$ cat config.mk
export PLATFORM = ihp-sg13g2
export DESIGN_NAME = alu_arbiter
export DESIGN_NICKNAME = d
export VERILOG_FILES = /design/src/rtl/alu_arbiter.sv
export SDC_FILE = /design/constraint.sdc
export NUM_CORES = 1
export LEC_CHECK = 0
export ABC_AREA = 0
export BUFFER_PORTS_ARGS = -buffer_cell sg13g2_buf_2
export CAP_MARGIN = 20
export CORE_AREA = 20 20 148 164
export CTS_CLUSTER_SIZE = 8
export DETAILED_ROUTE_END_ITERATION = 10
export DIE_AREA = 0 0 168 184
export GPL_TIMING_DRIVEN = 0
export PLACE_DENSITY = 0.77
export SYNTH_ARGS = -nofsm -noshare
export SYNTH_HDL_FRONTEND = slang
export SYNTH_SLANG_ARGS = --single-unit
$ cat constraint.sdc
create_clock -name clk -period 1.65 [get_ports clk]
set_input_delay 0.0825 -clock clk [delete_from_list [all_inputs] [get_ports clk]]
set_output_delay 0.0825 -clock clk [all_outputs]
set_load 0.005 [all_outputs]
$ cat src/rtl/alu_arbiter.sv
// Round-robin arbiter that shares a single adder/subtractor among N requesters.
// Operations time out after TIMEOUT wait cycles and report err with result 0.
module alu_arbiter #(
    parameter int unsigned N       = 4,
    parameter int unsigned TIMEOUT = 32
) (
    input  logic            clk,
    input  logic            reset,
    input  logic [N-1:0]    req,
    input  logic [16*N-1:0] op_a,
    input  logic [16*N-1:0] op_b,
    input  logic [N-1:0]    op_sub,
    output logic [N-1:0]    gnt,
    output logic [N-1:0]    done,
    output logic [15:0]     result,
    output logic            err,
    output logic            busy,
    output logic [15:0]     alu_in1,
    output logic [15:0]     alu_in2,
    output logic            alu_sub,
    output logic            alu_start,
    input  logic [15:0]     alu_out,
    input  logic            alu_finish,
    output logic [15:0]     op_count
);

    localparam int unsigned IdxW = (N > 1) ? $clog2(N) : 1;
    localparam int unsigned CntW = $clog2(TIMEOUT);

    typedef enum logic [1:0] {StIdle, StIssue, StWait, StResp} state_e;

    state_e          state_q, state_d;
    logic [IdxW-1:0] idx_q, idx_d;
    logic [IdxW-1:0] last_q, last_d;
    logic [CntW-1:0] cnt_q, cnt_d;
    logic [15:0]     in1_q, in1_d;
    logic [15:0]     in2_q, in2_d;
    logic            sub_q, sub_d;
    logic [15:0]     result_q, result_d;
    logic            err_q, err_d;
    logic [15:0]     op_count_q, op_count_d;

    logic [IdxW-1:0] cand;
    logic [IdxW-1:0] win_idx;
    logic            win_found;
    logic [N-1:0]    idx_onehot;

    // Search ascends from the requester after the last one served, wrapping at N.
    always_comb begin
        win_found = 1'b0;
        win_idx   = '0;
        cand      = '0;
        for (int k = 1; k <= int'(N); k++) begin
            cand = IdxW'((int'(last_q) + k) % int'(N));
            if (!win_found && req[cand]) begin
                win_found = 1'b1;
                win_idx   = cand;
            end
        end
    end

    always_comb begin
        state_d    = state_q;
        idx_d      = idx_q;
        last_d     = last_q;
        cnt_d      = cnt_q;
        in1_d      = in1_q;
        in2_d      = in2_q;
        sub_d      = sub_q;
        result_d   = result_q;
        err_d      = err_q;
        op_count_d = op_count_q;
        unique case (state_q)
            StIdle: begin
                if (win_found) begin
                    idx_d   = win_idx;
                    in1_d   = op_a[16*win_idx +: 16];
                    in2_d   = op_b[16*win_idx +: 16];
                    sub_d   = op_sub[win_idx];
                    state_d = StIssue;
                end
            end
            StIssue: begin
                cnt_d   = '0;
                state_d = StWait;
            end
            StWait: begin
                // A finish arriving on the timeout cycle still counts as success.
                if (alu_finish) begin
                    result_d = alu_out;
                    err_d    = 1'b0;
                    state_d  = StResp;
                end else if (cnt_q == CntW'(TIMEOUT - 1)) begin
                    result_d = '0;
                    err_d    = 1'b1;
                    state_d  = StResp;
                end else begin
                    cnt_d = cnt_q + 1'b1;
                end
            end
            StResp: begin
                last_d = idx_q;
                if (!err_q && op_count_q != 16'hFFFF) begin
                    op_count_d = op_count_q + 16'd1;
                end
                state_d = StIdle;
            end
            default: state_d = StIdle;
        endcase
    end

    always_ff @(posedge clk or posedge reset) begin
        if (reset) begin
            state_q    <= StIdle;
            idx_q      <= '0;
            last_q     <= IdxW'(N - 1);
            cnt_q      <= '0;
            in1_q      <= '0;
            in2_q      <= '0;
            sub_q      <= 1'b0;
            result_q   <= '0;
            err_q      <= 1'b0;
            op_count_q <= '0;
        end else begin
            state_q    <= state_d;
            idx_q      <= idx_d;
            last_q     <= last_d;
            cnt_q      <= cnt_d;
            in1_q      <= in1_d;
            in2_q      <= in2_d;
            sub_q      <= sub_d;
            result_q   <= result_d;
            err_q      <= err_d;
            op_count_q <= op_count_d;
        end
    end

    assign idx_onehot = N'(1) << idx_q;
    assign busy       = (state_q != StIdle);
    assign gnt        = busy ? idx_onehot : '0;
    assign done       = (state_q == StResp) ? idx_onehot : '0;
    assign alu_start  = (state_q == StIssue);
    assign alu_in1    = in1_q;
    assign alu_in2    = in2_q;
    assign alu_sub    = sub_q;
    assign result     = result_q;
    assign err        = err_q;
    assign op_count   = op_count_q;

endmodule

==> flow_metrics.py, run 1 <==
metrics = {
    "status": {
        "status": "finished with violations",
        "violations": "max-fanout violations",
    },
    "cts": {
        "cts_made_buffers": 17,
        "clock_path_buffers": 2,
        "cts_tree": "done",
        "insertion_delay_ns": 0.30,
        "clk_pin_slew_ns": 0.03,
        "cts_max_level": 4,
        "cts.sinks": 77,
        "cts-root-buf": "buf_8",
    },
    "power_and_ir_drop": {
        "p_sw_mw": 2.448,
        "seq_power_share_pct": 42.0,
        "combinationalPowerShare_pct": 35.3,
        "p_per_area_nw_per_um2": 753.7,
        "power_leakage_nw": 475.9,
        "internal_power_mw": 6.663,
        "ir_drop_v": 0.01112,
        "p_clk_share_pct": 22.8,
        "swShare_pct": 26.87,
    },
    "setup_path": {
        "cp-start-kind": "flop",
        "required_ns": 1.81,
        "worstPathMaxFanout": 8,
        "crit_arrival_ns": 1.70,
        "endpoint_kind": "flop",
        "critical_path_class": "flop to flop",
    },
    "sta": {
        "hold_viol_final": 0,
        "min_period_ns": 1.540,
        "slew_violations": 0,
        "skew_ns": 0.01174,
        "drv_fanout": 1,
        "worst_pin_slew_ns": 0.2480,
        "max_freq_mhz": 649.4,
        "fin_crit_sh_pct": 93.32,
        "slew_headroom_pct": 90.11,
        "final.setup.tns_ns": 0,
        "rsz0062_at_grt": "false",
        "holdWs_ns": 0.01790,
        "finalSetupViolations": 0,
    },
    "grt": {
        "grt_pass1_wl_microns": 37340,
        "grt_pass1_vias": 4937,
        "antenna_found_initial": 0,
        "grt_util_all_layers_pct": 10.93,
        "grt_max_degree": 17,
        "grt_overflow": 0,
    },
    "logic_synthesis": {
        "syn_inst": 444,
        "yosysTopAreaCellShare_pct": 49.62,
        "synth_flop_cell": "dfrbpq_1",
        "synth_warnings": 1,
        "synth_cell_types": 29,
        "yosysSeqAreaShare_pct": 49.62,
        "netlist_area_sq_um": 7604,
        "synth_nets": 599,
        "synth_area_per_cell_sq_um": 17.13,
        "synth_area_leaders": "dfrbpq_1, nand3_1, mux2_1, a22oi_1, nand3b_1",
        "yosysTopAreaCell": "dfrbpq_1",
        "ys_seq_elements": 77,
    },
    "floorplanning": {
        "initial_utilization_pct": 42.58,
        "pin_count": 231,
        "rows": 37,
        "chipWidth_microns": 168,
        "coreArea_sq_um": 17860,
        "die_height_microns": 184,
        "dieArea_sq_um": 30910,
        "nWellTaps": 0,
    },
    "job": {
        "drv_cap": 0,
    },
    "layout": {
        "layout_common_cells": "buf_2, dlygate4sd3_1, dfrbpq_1",
        "final.fill_count": 827,
        "n_antenna_cell": 0,
        "design_area_sq_um": 12090,
        "utilization_pct": 67.70,
        "drive_gt1_share_pct": 35.99,
        "syn2layout_area_growth_pct": 58.98,
        "finalNetCount": 971,
        "layout_commonest_cell": "buf_2",
    },
    "drt": {
        "postRouteAntennaNets": 0,
        "wirelength_microns": 25710,
        "drt_drc_violations_left": 0,
        "wl_metal2_microns": 14020,
        "drt-pass1-iter-count": 4,
        "drt_iter0_drc": 339,
        "vias": 4808,
        "wire_per_inst_microns": 31.47,
        "wl_metal3_microns": 10410,
        "routed_via_density": 5.885,
        "wl_metal4_microns": 1281,
    },
    "placed_design": {
        "io_buffer_count": 230,
        "placed_area_sq_um": 10000,
        "routabilityCongestion": 0.6271,
        "post-dp-hpwl_microns": 19080,
    },
    "worst_hold_path": {
        "hold_path_class": "input port to flop",
    },
}
[final timing paths]
check,from,endpoint,slack (ns),cells past startpoint
min in group asynchronous,reset,op_count[7],0.31,4
setup / recovery,last_q[0],alu_in1[15],0.11,11
hold reg to reg,op_count[8],op_count[8],0.29,1
hold / removal,op_a[54],alu_in1[6],0.02,3
setup reg to reg,last_q[0],alu_in1[15],0.11,11
max in group asynchronous,reset,alu_in2[7],0.91,5
[metal layers]
metal	vias to the layer above	track usage [%]	share of wire [%]
Metal1	2402	-	-
Metal2	2212	29.41	55
Metal3	194	15.60	40
Metal4	0	0.5207	5.0
Metal5	-	0	0
[power groups by stage]
stage | logic (mW) | clock network, mW | registers [mW]
after floorplan | 1.70 | 0 | 3.80
after global routing | 3.49 | 2.17 | 3.88
after detailed placement | 3.03 | 0 | 3.83
final | 3.21 | 2.08 | 3.82
after CTS | 3.16 | 2.10 | 3.82
after global placement | 2.79 | 0 | 3.83
[stage by stage]
stage	power, mW	setup slack (ns)	instances
6_report	9.112	0.1102	817
3_3_place_gp	6.615	-0.5914	674
2_1_floorplan	5.506	0.02177	444
5_1_grt	9.533	0.006353	817
3_5_place_dp	6.857	-0.1963	717
4_1_cts	9.076	0.005029	817
[critical path, stage by stage (launching register included)]
cell      delay [ns]
dfrbpq_1        0.19
nand2_1         0.06
o21ai_1         0.05
a221oi_1        0.14
buf_2           0.15
buf_4           0.14
buf_4           0.11
buf_2           0.14
buf_2           0.12
buf_2           0.13
nand3b_1        0.11
nand3_1         0.07
[cells by family after synthesis]
logic type,Yosys count,synth area share [%]
mux,34,8.115
flops,77,49.62
xor+xnor,8,1.527
buf+inv,63,6.897
compound gates,78,10.74
simple gates,184,23.10
[synthesized netlist by cell type, types with 4 or more instances]
master,n
nand2_1,18
nand3_1,73
nor2b_1,5
a21oi_1,11
xnor2_1,6
buf_8,4
buf_2,19
dfrbpq_1,77
mux2_1,34
or2_1,5
nor3_1,9
buf_1,12
and2_1,4
nor2_1,18
o21ai_1,12
a22oi_1,50
inv_1,26
a21o_1,4
nand4_1,6
nand3b_1,33
nor2_2,4
nand2b_1,4
[area by class of cell]
cell class,instances,area [sq um],area share [%]
Sequential cell,77,3772,31.20
Timing Repair Buffer,353,3720,30.77
Multi-Input combinational cell,304,3308,27.36
Clock buffer,17,749.3,6.198
Buffer,37,382.8,3.167
Inverter,26,141.5,1.171
Clock inverter,3,16.33,0.1351
[timing repair]
action                                  in CTS  in global routing
hold buffers                                78                  0
resized for setup                            3                 13
pin swaps                                    1                  1
hold endpoints to repair                    47                  0
setup buffers                                2                  0
endpoints found under the setup margin      28                 40
[state kept, by name, summed over array words and instances (netlist names)]
name,flops
err,1
alu_in2,16
result,16
last_q,2
idx_q,2
op_count,16
cnt_q,5
alu_in1,16
alu_sub,1
state_q,2
Power figures use the tool's default switching activity.
==> inputs of run 2 (changes only) <==
SKIP_CTS_REPAIR_TIMING = 1   (was not set)
SLEW_MARGIN = 10   (was not set)
clock period = 1.4 ns   (was 1.65 ns; I/O delays follow)
==> run 2 against run 1 <==
  * The flow finishes with violations (negative hold slack, max-fanout violations)
  * Final area is 2.3% higher
  * First-iteration DRC count is 5.0% lower
  * Hold slack got worse by 0.030 ns
  * Sequential share of layout area decreased by 0.69 points
  * Core utilization is 1.6 points higher
  * Combinational power grew 31%
  * Critical path depth fell by 1
  * Critical path type unchanged
  * Largest cell class unchanged
==> flow_metrics.py, run 2 (synthesized netlist as in run 1, its figures left out) <==
metrics = {
    "power_and_ir_drop": {
        "swShare_pct": 26.57,
        "power_leakage_nw": 468.8,
        "p_sw_mw": 2.958,
        "p_per_area_nw_per_um2": 900.2,
        "ir_drop_v": 0.03009,
        "internal_power_mw": 8.176,
        "seq_power_share_pct": 40.5,
        "combinationalPowerShare_pct": 37.6,
        "total_power_mw": 11.13,
        "p_clk_share_pct": 21.9,
    },
    "floorplanning": {
        "chipWidth_microns": 168,
        "nWellTaps": 0,
        "rows": 37,
        "coreArea_sq_um": 17860,
        "die_height_microns": 184,
        "dieArea_sq_um": 30910,
        "pin_count": 231,
        "initial_utilization_pct": 42.58,
    },
    "setup_path": {
        "regToRegStartpoint": "last_q[0]",
        "cp-start-kind": "flop",
        "r2r_setup_slack_ns": 0.05,
        "reg2reg_to": "alu_in2[9]",
        "required_ns": 1.57,
        "worstPathMaxFanout": 8,
        "crit_arrival_ns": 1.51,
        "critical_path_class": "flop to flop",
        "r2r_cells": 10,
        "endpoint_kind": "flop",
    },
    "worst_hold_path": {
        "hold_path_end": "alu_in1[9]",
        "hold_depth": 3,
        "worstHoldStart": "op_a[41]",
        "hold_path_class": "input port to flop",
    },
    "sta": {
        "finalSetupViolations": 0,
        "slew_violations": 0,
        "slew_headroom_pct": 90.10,
        "holdWs_ns": -0.01228,
        "worst_pin_slew_ns": 0.2483,
        "hold_viol_final": 4,
        "worst_slack_ns": 0.05107,
        "fin_crit_sh_pct": 96.35,
        "skew_ns": 0.008012,
        "max_freq_mhz": 741.3,
        "min_period_ns": 1.349,
        "drv_fanout": 1,
    },
    "layout": {
        "drive_gt1_share_pct": 37.86,
        "syn2layout_area_growth_pct": 62.66,
        "instances_no_fill": 824,
        "utilization_pct": 69.26,
        "layout_commonest_cell": "buf_2",
        "finalNetCount": 978,
        "n_antenna_cell": 0,
        "layout_common_cells": "buf_2, dfrbpq_1, dlygate4sd3_1",
    },
    "cts": {
        "cts_max_level": 4,
        "cts_made_buffers": 17,
        "cts.sinks": 77,
        "insertion_delay_ns": 0.29,
        "clock_path_buffers": 2,
        "cts_tree": "done",
        "clk_pin_slew_ns": 0.03,
        "cts-root-buf": "buf_8",
    },
    "drt": {
        "postRouteAntennaNets": 0,
        "wl_metal2_microns": 14310,
        "top_layer_used": "Metal4",
        "wire_per_inst_microns": 31.91,
        "routed_via_density": 6.041,
        "drt-pass1-iter-count": 4,
        "wl_metal4_microns": 1663,
        "wirelength_microns": 26290,
        "wl_metal3_microns": 10310,
        "drt_drc_violations_left": 0,
        "drt_iter0_drc": 322,
        "vias": 4978,
    },
    "status": {
        "status": "finished with violations",
        "violations": "negative hold slack, max-fanout violations",
    },
    "placed_design": {
        "routabilityCongestion": 0.6165,
        "dp_cells": 717,
        "post-dp-hpwl_microns": 18990,
        "pre_cts_ws_ns": -0.5122,
        "io_buffer_count": 230,
    },
    "grt": {
        "grt_pass1_wl_microns": 34110,
        "grt_pass1_vias": 4691,
        "grt_util_all_layers_pct": 9.961,
        "grt_max_degree": 17,
        "grt_overflow": 0,
        "antenna_found_initial": 0,
    },
    "job": {
        "drv_cap": 0,
    },
}
[run 2: final cells by class]
cell class | count | area [sq um]
inverters | 26 | 147.0
clock buffers | 17 | 749.3
fillers | 807 | 5489
multi-input cells | 304 | 3313
clock inverters | 3 | 16.33
plain buffers | 36 | 390.1
repair buffers | 361 | 3979
flip-flops and latches | 77 | 3774
[run 2: per-layer routing]
| layer | vias up | GRT usage [%] |
|---|---|---|
| Metal1 | 2420 | - |
| Metal2 | 2341 | 25.69 |
| Metal3 | 217 | 15.22 |
| Metal4 | 0 | 0.2678 |
| Metal5 | - | 0 |
[run 2: through the flow]
step	area, sq um	setup TNS (ns)
floorplan	7606	0
global placement	9693	0
detailed placement	10000	-15.85
CTS	10770	-16.11
global route	12370	-0.1427
finish	12370	0
[run 2: worst max-delay path, cell delays in order, from the launching register on]
cell and delay [ns]:
dfrbpq_1 0.19, nand2_1 0.07, a21oi_1 0.09, o21ai_1 0.10, nor2_2 0.09, buf_2 0.11, buf_4 0.13, buf_2 0.10
buf_4 0.12, nand3b_1 0.14, nand3_1 0.07
[run 2: worst max path at each step]
| stage | slack [ns] | to | start |
|---|---|---|---|
| detailed placement | -0.51 | alu_in2[1] | last_q[0] |
| global route | -0.04 | alu_in2[11] | last_q[0] |
| floorplan | 0.23 | op_count[13] | op_count[1] |
| global placement | 0.04 | alu_in1[3] | last_q[0] |
| finish | 0.05 | alu_in2[9] | last_q[0] |
| CTS | -0.52 | alu_in2[1] | last_q[0] |
[run 2: power by group through the flow]
| stage | combinational (mW) | clock (mW) | sequential (mW) |
|---|---|---|---|
| after floorplan | 2.01 | 0 | 4.48 |
| after CTS | 3.59 | 2.48 | 4.50 |
| after global routing | 4.53 | 2.55 | 4.56 |
| after global placement | 3.28 | 0 | 4.50 |
| final | 4.19 | 2.44 | 4.51 |
| after detailed placement | 3.58 | 0 | 4.51 |
==> inputs of run 3 (changes only) <==
CTS_CLUSTER_SIZE = 6   (was 8)
MAX_ROUTING_LAYER = Metal4   (was not set)
==> run 3 against run 2 <==
  * The flow still finishes with violations (negative hold slack, max-fanout violations)
  * Sequential power is essentially flat
  * Clock-buffer cell count is the same
  * Core utilization shrank 0.92 points
  * First-iteration DRC count shrank 0.31%
  * Cell count shrank 1.1%
  * Non-clock buffer count shrank 9
  * Via count shrank 3.2%
  * Combinational power is essentially flat
  * Clock skew grew 0.0058 ns
  * Maximum frequency grew 2.0%
  * Critical path depth is the same
  * Critical endpoint is now result[4]
  * Highest routed layer unchanged
==> flow_metrics.py, run 3 (synthesized netlist as in run 1, its figures left out) <==
metrics = {
    "status": {
        "status": "finished with violations",
        "violations": "negative hold slack, max-fanout violations",
    },
    "placed_design": {
        "io_buffer_count": 230,
        "routabilityCongestion": 0.7753,
        "dp_cells": 717,
        "post-dp-hpwl_microns": 18990,
        "placed_area_sq_um": 10000,
    },
    "floorplanning": {
        "dieArea_sq_um": 30910,
        "pin_count": 231,
        "coreArea_sq_um": 17860,
        "chipWidth_microns": 168,
        "rows": 37,
        "die_height_microns": 184,
        "nWellTaps": 0,
        "initial_utilization_pct": 42.58,
    },
    "sta": {
        "drv_fanout": 1,
        "slew_violations": 0,
        "final.setup.tns_ns": 0,
        "skew_ns": 0.01381,
        "max_freq_mhz": 756.0,
        "hold_viol_final": 10,
        "worst_pin_slew_ns": 0.2521,
        "slew_headroom_pct": 89.95,
        "finalSetupViolations": 0,
        "holdWs_ns": -0.02331,
        "min_period_ns": 1.323,
        "fin_crit_sh_pct": 94.49,
    },
    "drt": {
        "wire_per_inst_microns": 31.69,
        "wirelength_microns": 25830,
        "drt_iter0_drc": 321,
        "postRouteAntennaNets": 0,
        "drt-pass1-iter-count": 4,
        "vias": 4819,
        "drt_drc_violations_left": 0,
        "routed_via_density": 5.913,
    },
    "worst_hold_path": {
        "hold_path_class": "input port to flop",
        "worstHoldStart": "op_a[63]",
        "hold_path_end": "alu_in1[15]",
        "hold_depth": 3,
    },
    "setup_path": {
        "reg2reg_to": "result[4]",
        "cpPeakStageDelay_ns": 0.21,
        "regToRegStartpoint": "cnt_q[0]",
        "required_ns": 1.58,
        "cpMaxStageDelayCell": "dfrbpq_1",
        "worstPathMaxFanout": 8,
        "crit_arrival_ns": 1.50,
        "r2r_setup_slack_ns": 0.08,
        "r2r_cells": 10,
        "critical_path_class": "flop to flop",
        "endpoint_kind": "flop",
        "path_common_cell": "buf_2",
        "crit_chain": "and2_2 -> nand4_1 -> nand2b_1 -> nand2_1 -> buf_1 -> buf_2 -> buf_2 -> buf_2 -> a22oi_1 -> inv_1",
        "cp-start-kind": "flop",
    },
    "grt": {
        "grt_pass1_wl_microns": 34130,
        "grt_pass1_vias": 4721,
        "antenna_found_initial": 0,
        "grt_overflow": 0,
        "grt_max_degree": 17,
        "grt_util_all_layers_pct": 13.85,
    },
    "power_and_ir_drop": {
        "p_clk_share_pct": 21.9,
        "swShare_pct": 26.58,
        "seq_power_share_pct": 40.6,
        "ir_drop_v": 0.03030,
        "internal_power_mw": 8.164,
        "combinationalPowerShare_pct": 37.5,
        "p_sw_mw": 2.955,
        "power_leakage_nw": 473.7,
        "p_per_area_nw_per_um2": 911.2,
    },
    "layout": {
        "design_area_sq_um": 12200,
        "ff_latch_area_sq_um": 3776,
        "n_antenna_cell": 0,
        "syn2layout_area_growth_pct": 60.49,
        "multi_input_area_sq_um": 3317,
        "final.fill_count": 825,
        "layout_commonest_cell": "buf_2",
        "instances_no_fill": 815,
        "finalNetCount": 969,
        "layout_common_cells": "buf_2, dfrbpq_1, nand3_1",
        "drive_gt1_share_pct": 38.53,
    },
    "job": {
        "drv_cap": 0,
    },
    "cts": {
        "cts.sinks": 77,
        "cts-root-buf": "buf_8",
        "cts_tree": "done",
        "clk_pin_slew_ns": 0.03,
        "cts_max_level": 4,
        "cts_made_buffers": 17,
        "insertion_delay_ns": 0.30,
        "clock_path_buffers": 2,
    },
}
==> run 3: power groups by stage <==
stage	logic (mW)	registers, mW	clock network [mW]
after floorplan	2.01	4.48	0
after global placement	3.28	4.50	0
after detailed placement	3.58	4.51	0
after CTS	3.59	4.50	2.48
after global routing	4.50	4.57	2.55
final	4.17	4.51	2.43
==> run 3: metal layers <==
layer   global-route usage [%]  wire length (microns)  vias up
Metal5                       -                      0        -
Metal4                  0.2975                   1275        0
Metal3                   15.07                  10150      166
Metal2                   25.80                  14400     2251
Metal1                       -                      -     2402
==> run 3: cell type report <==
cell class / count / share of cell area [%]
Clock buffer: 17 / 6.140
Sequential cell: 77 / 30.94
Multi-Input combinational cell: 304 / 27.18
Inverter: 26 / 1.189
Timing Repair Buffer: 352 / 31.19
Buffer: 36 / 3.226
Clock inverter: 3 / 0.1338
==> run 3: worst max path at each step <==
| stage | endpoint | startpoint | depth (start not counted) |
|---|---|---|---|
| after floorplan | op_count[13] | op_count[1] | 7 |
| final | result[4] | cnt_q[0] | 10 |
| after detailed placement | alu_in2[1] | last_q[0] | 11 |
| after CTS | alu_in2[1] | last_q[0] | 11 |
| after global placement | alu_in1[3] | last_q[0] | 8 |
| after global routing | result[4] | cnt_q[0] | 10 |
==> run 3: worst max-delay path, delay by kind of cell (launching register included) <==
kind,cells,cell delay (ns)
and+or+nand+nor,4,0.39
AOI/OAI and AO/OA,1,0.11
buffers and inverters,5,0.48
DFF,1,0.21
==> run 3: through the flow <==
stage / power, mW / worst slack (ns) / util (%)
floorplan: 6.481 / 0.2343 / -
global placement: 7.781 / 0.04311 / 54.28
detailed placement: 8.090 / -0.5122 / 56.03
CTS: 10.56 / -0.5207 / 60.31
global route: 11.62 / -0.03246 / 68.34
finish: 11.12 / 0.07718 / 68.34
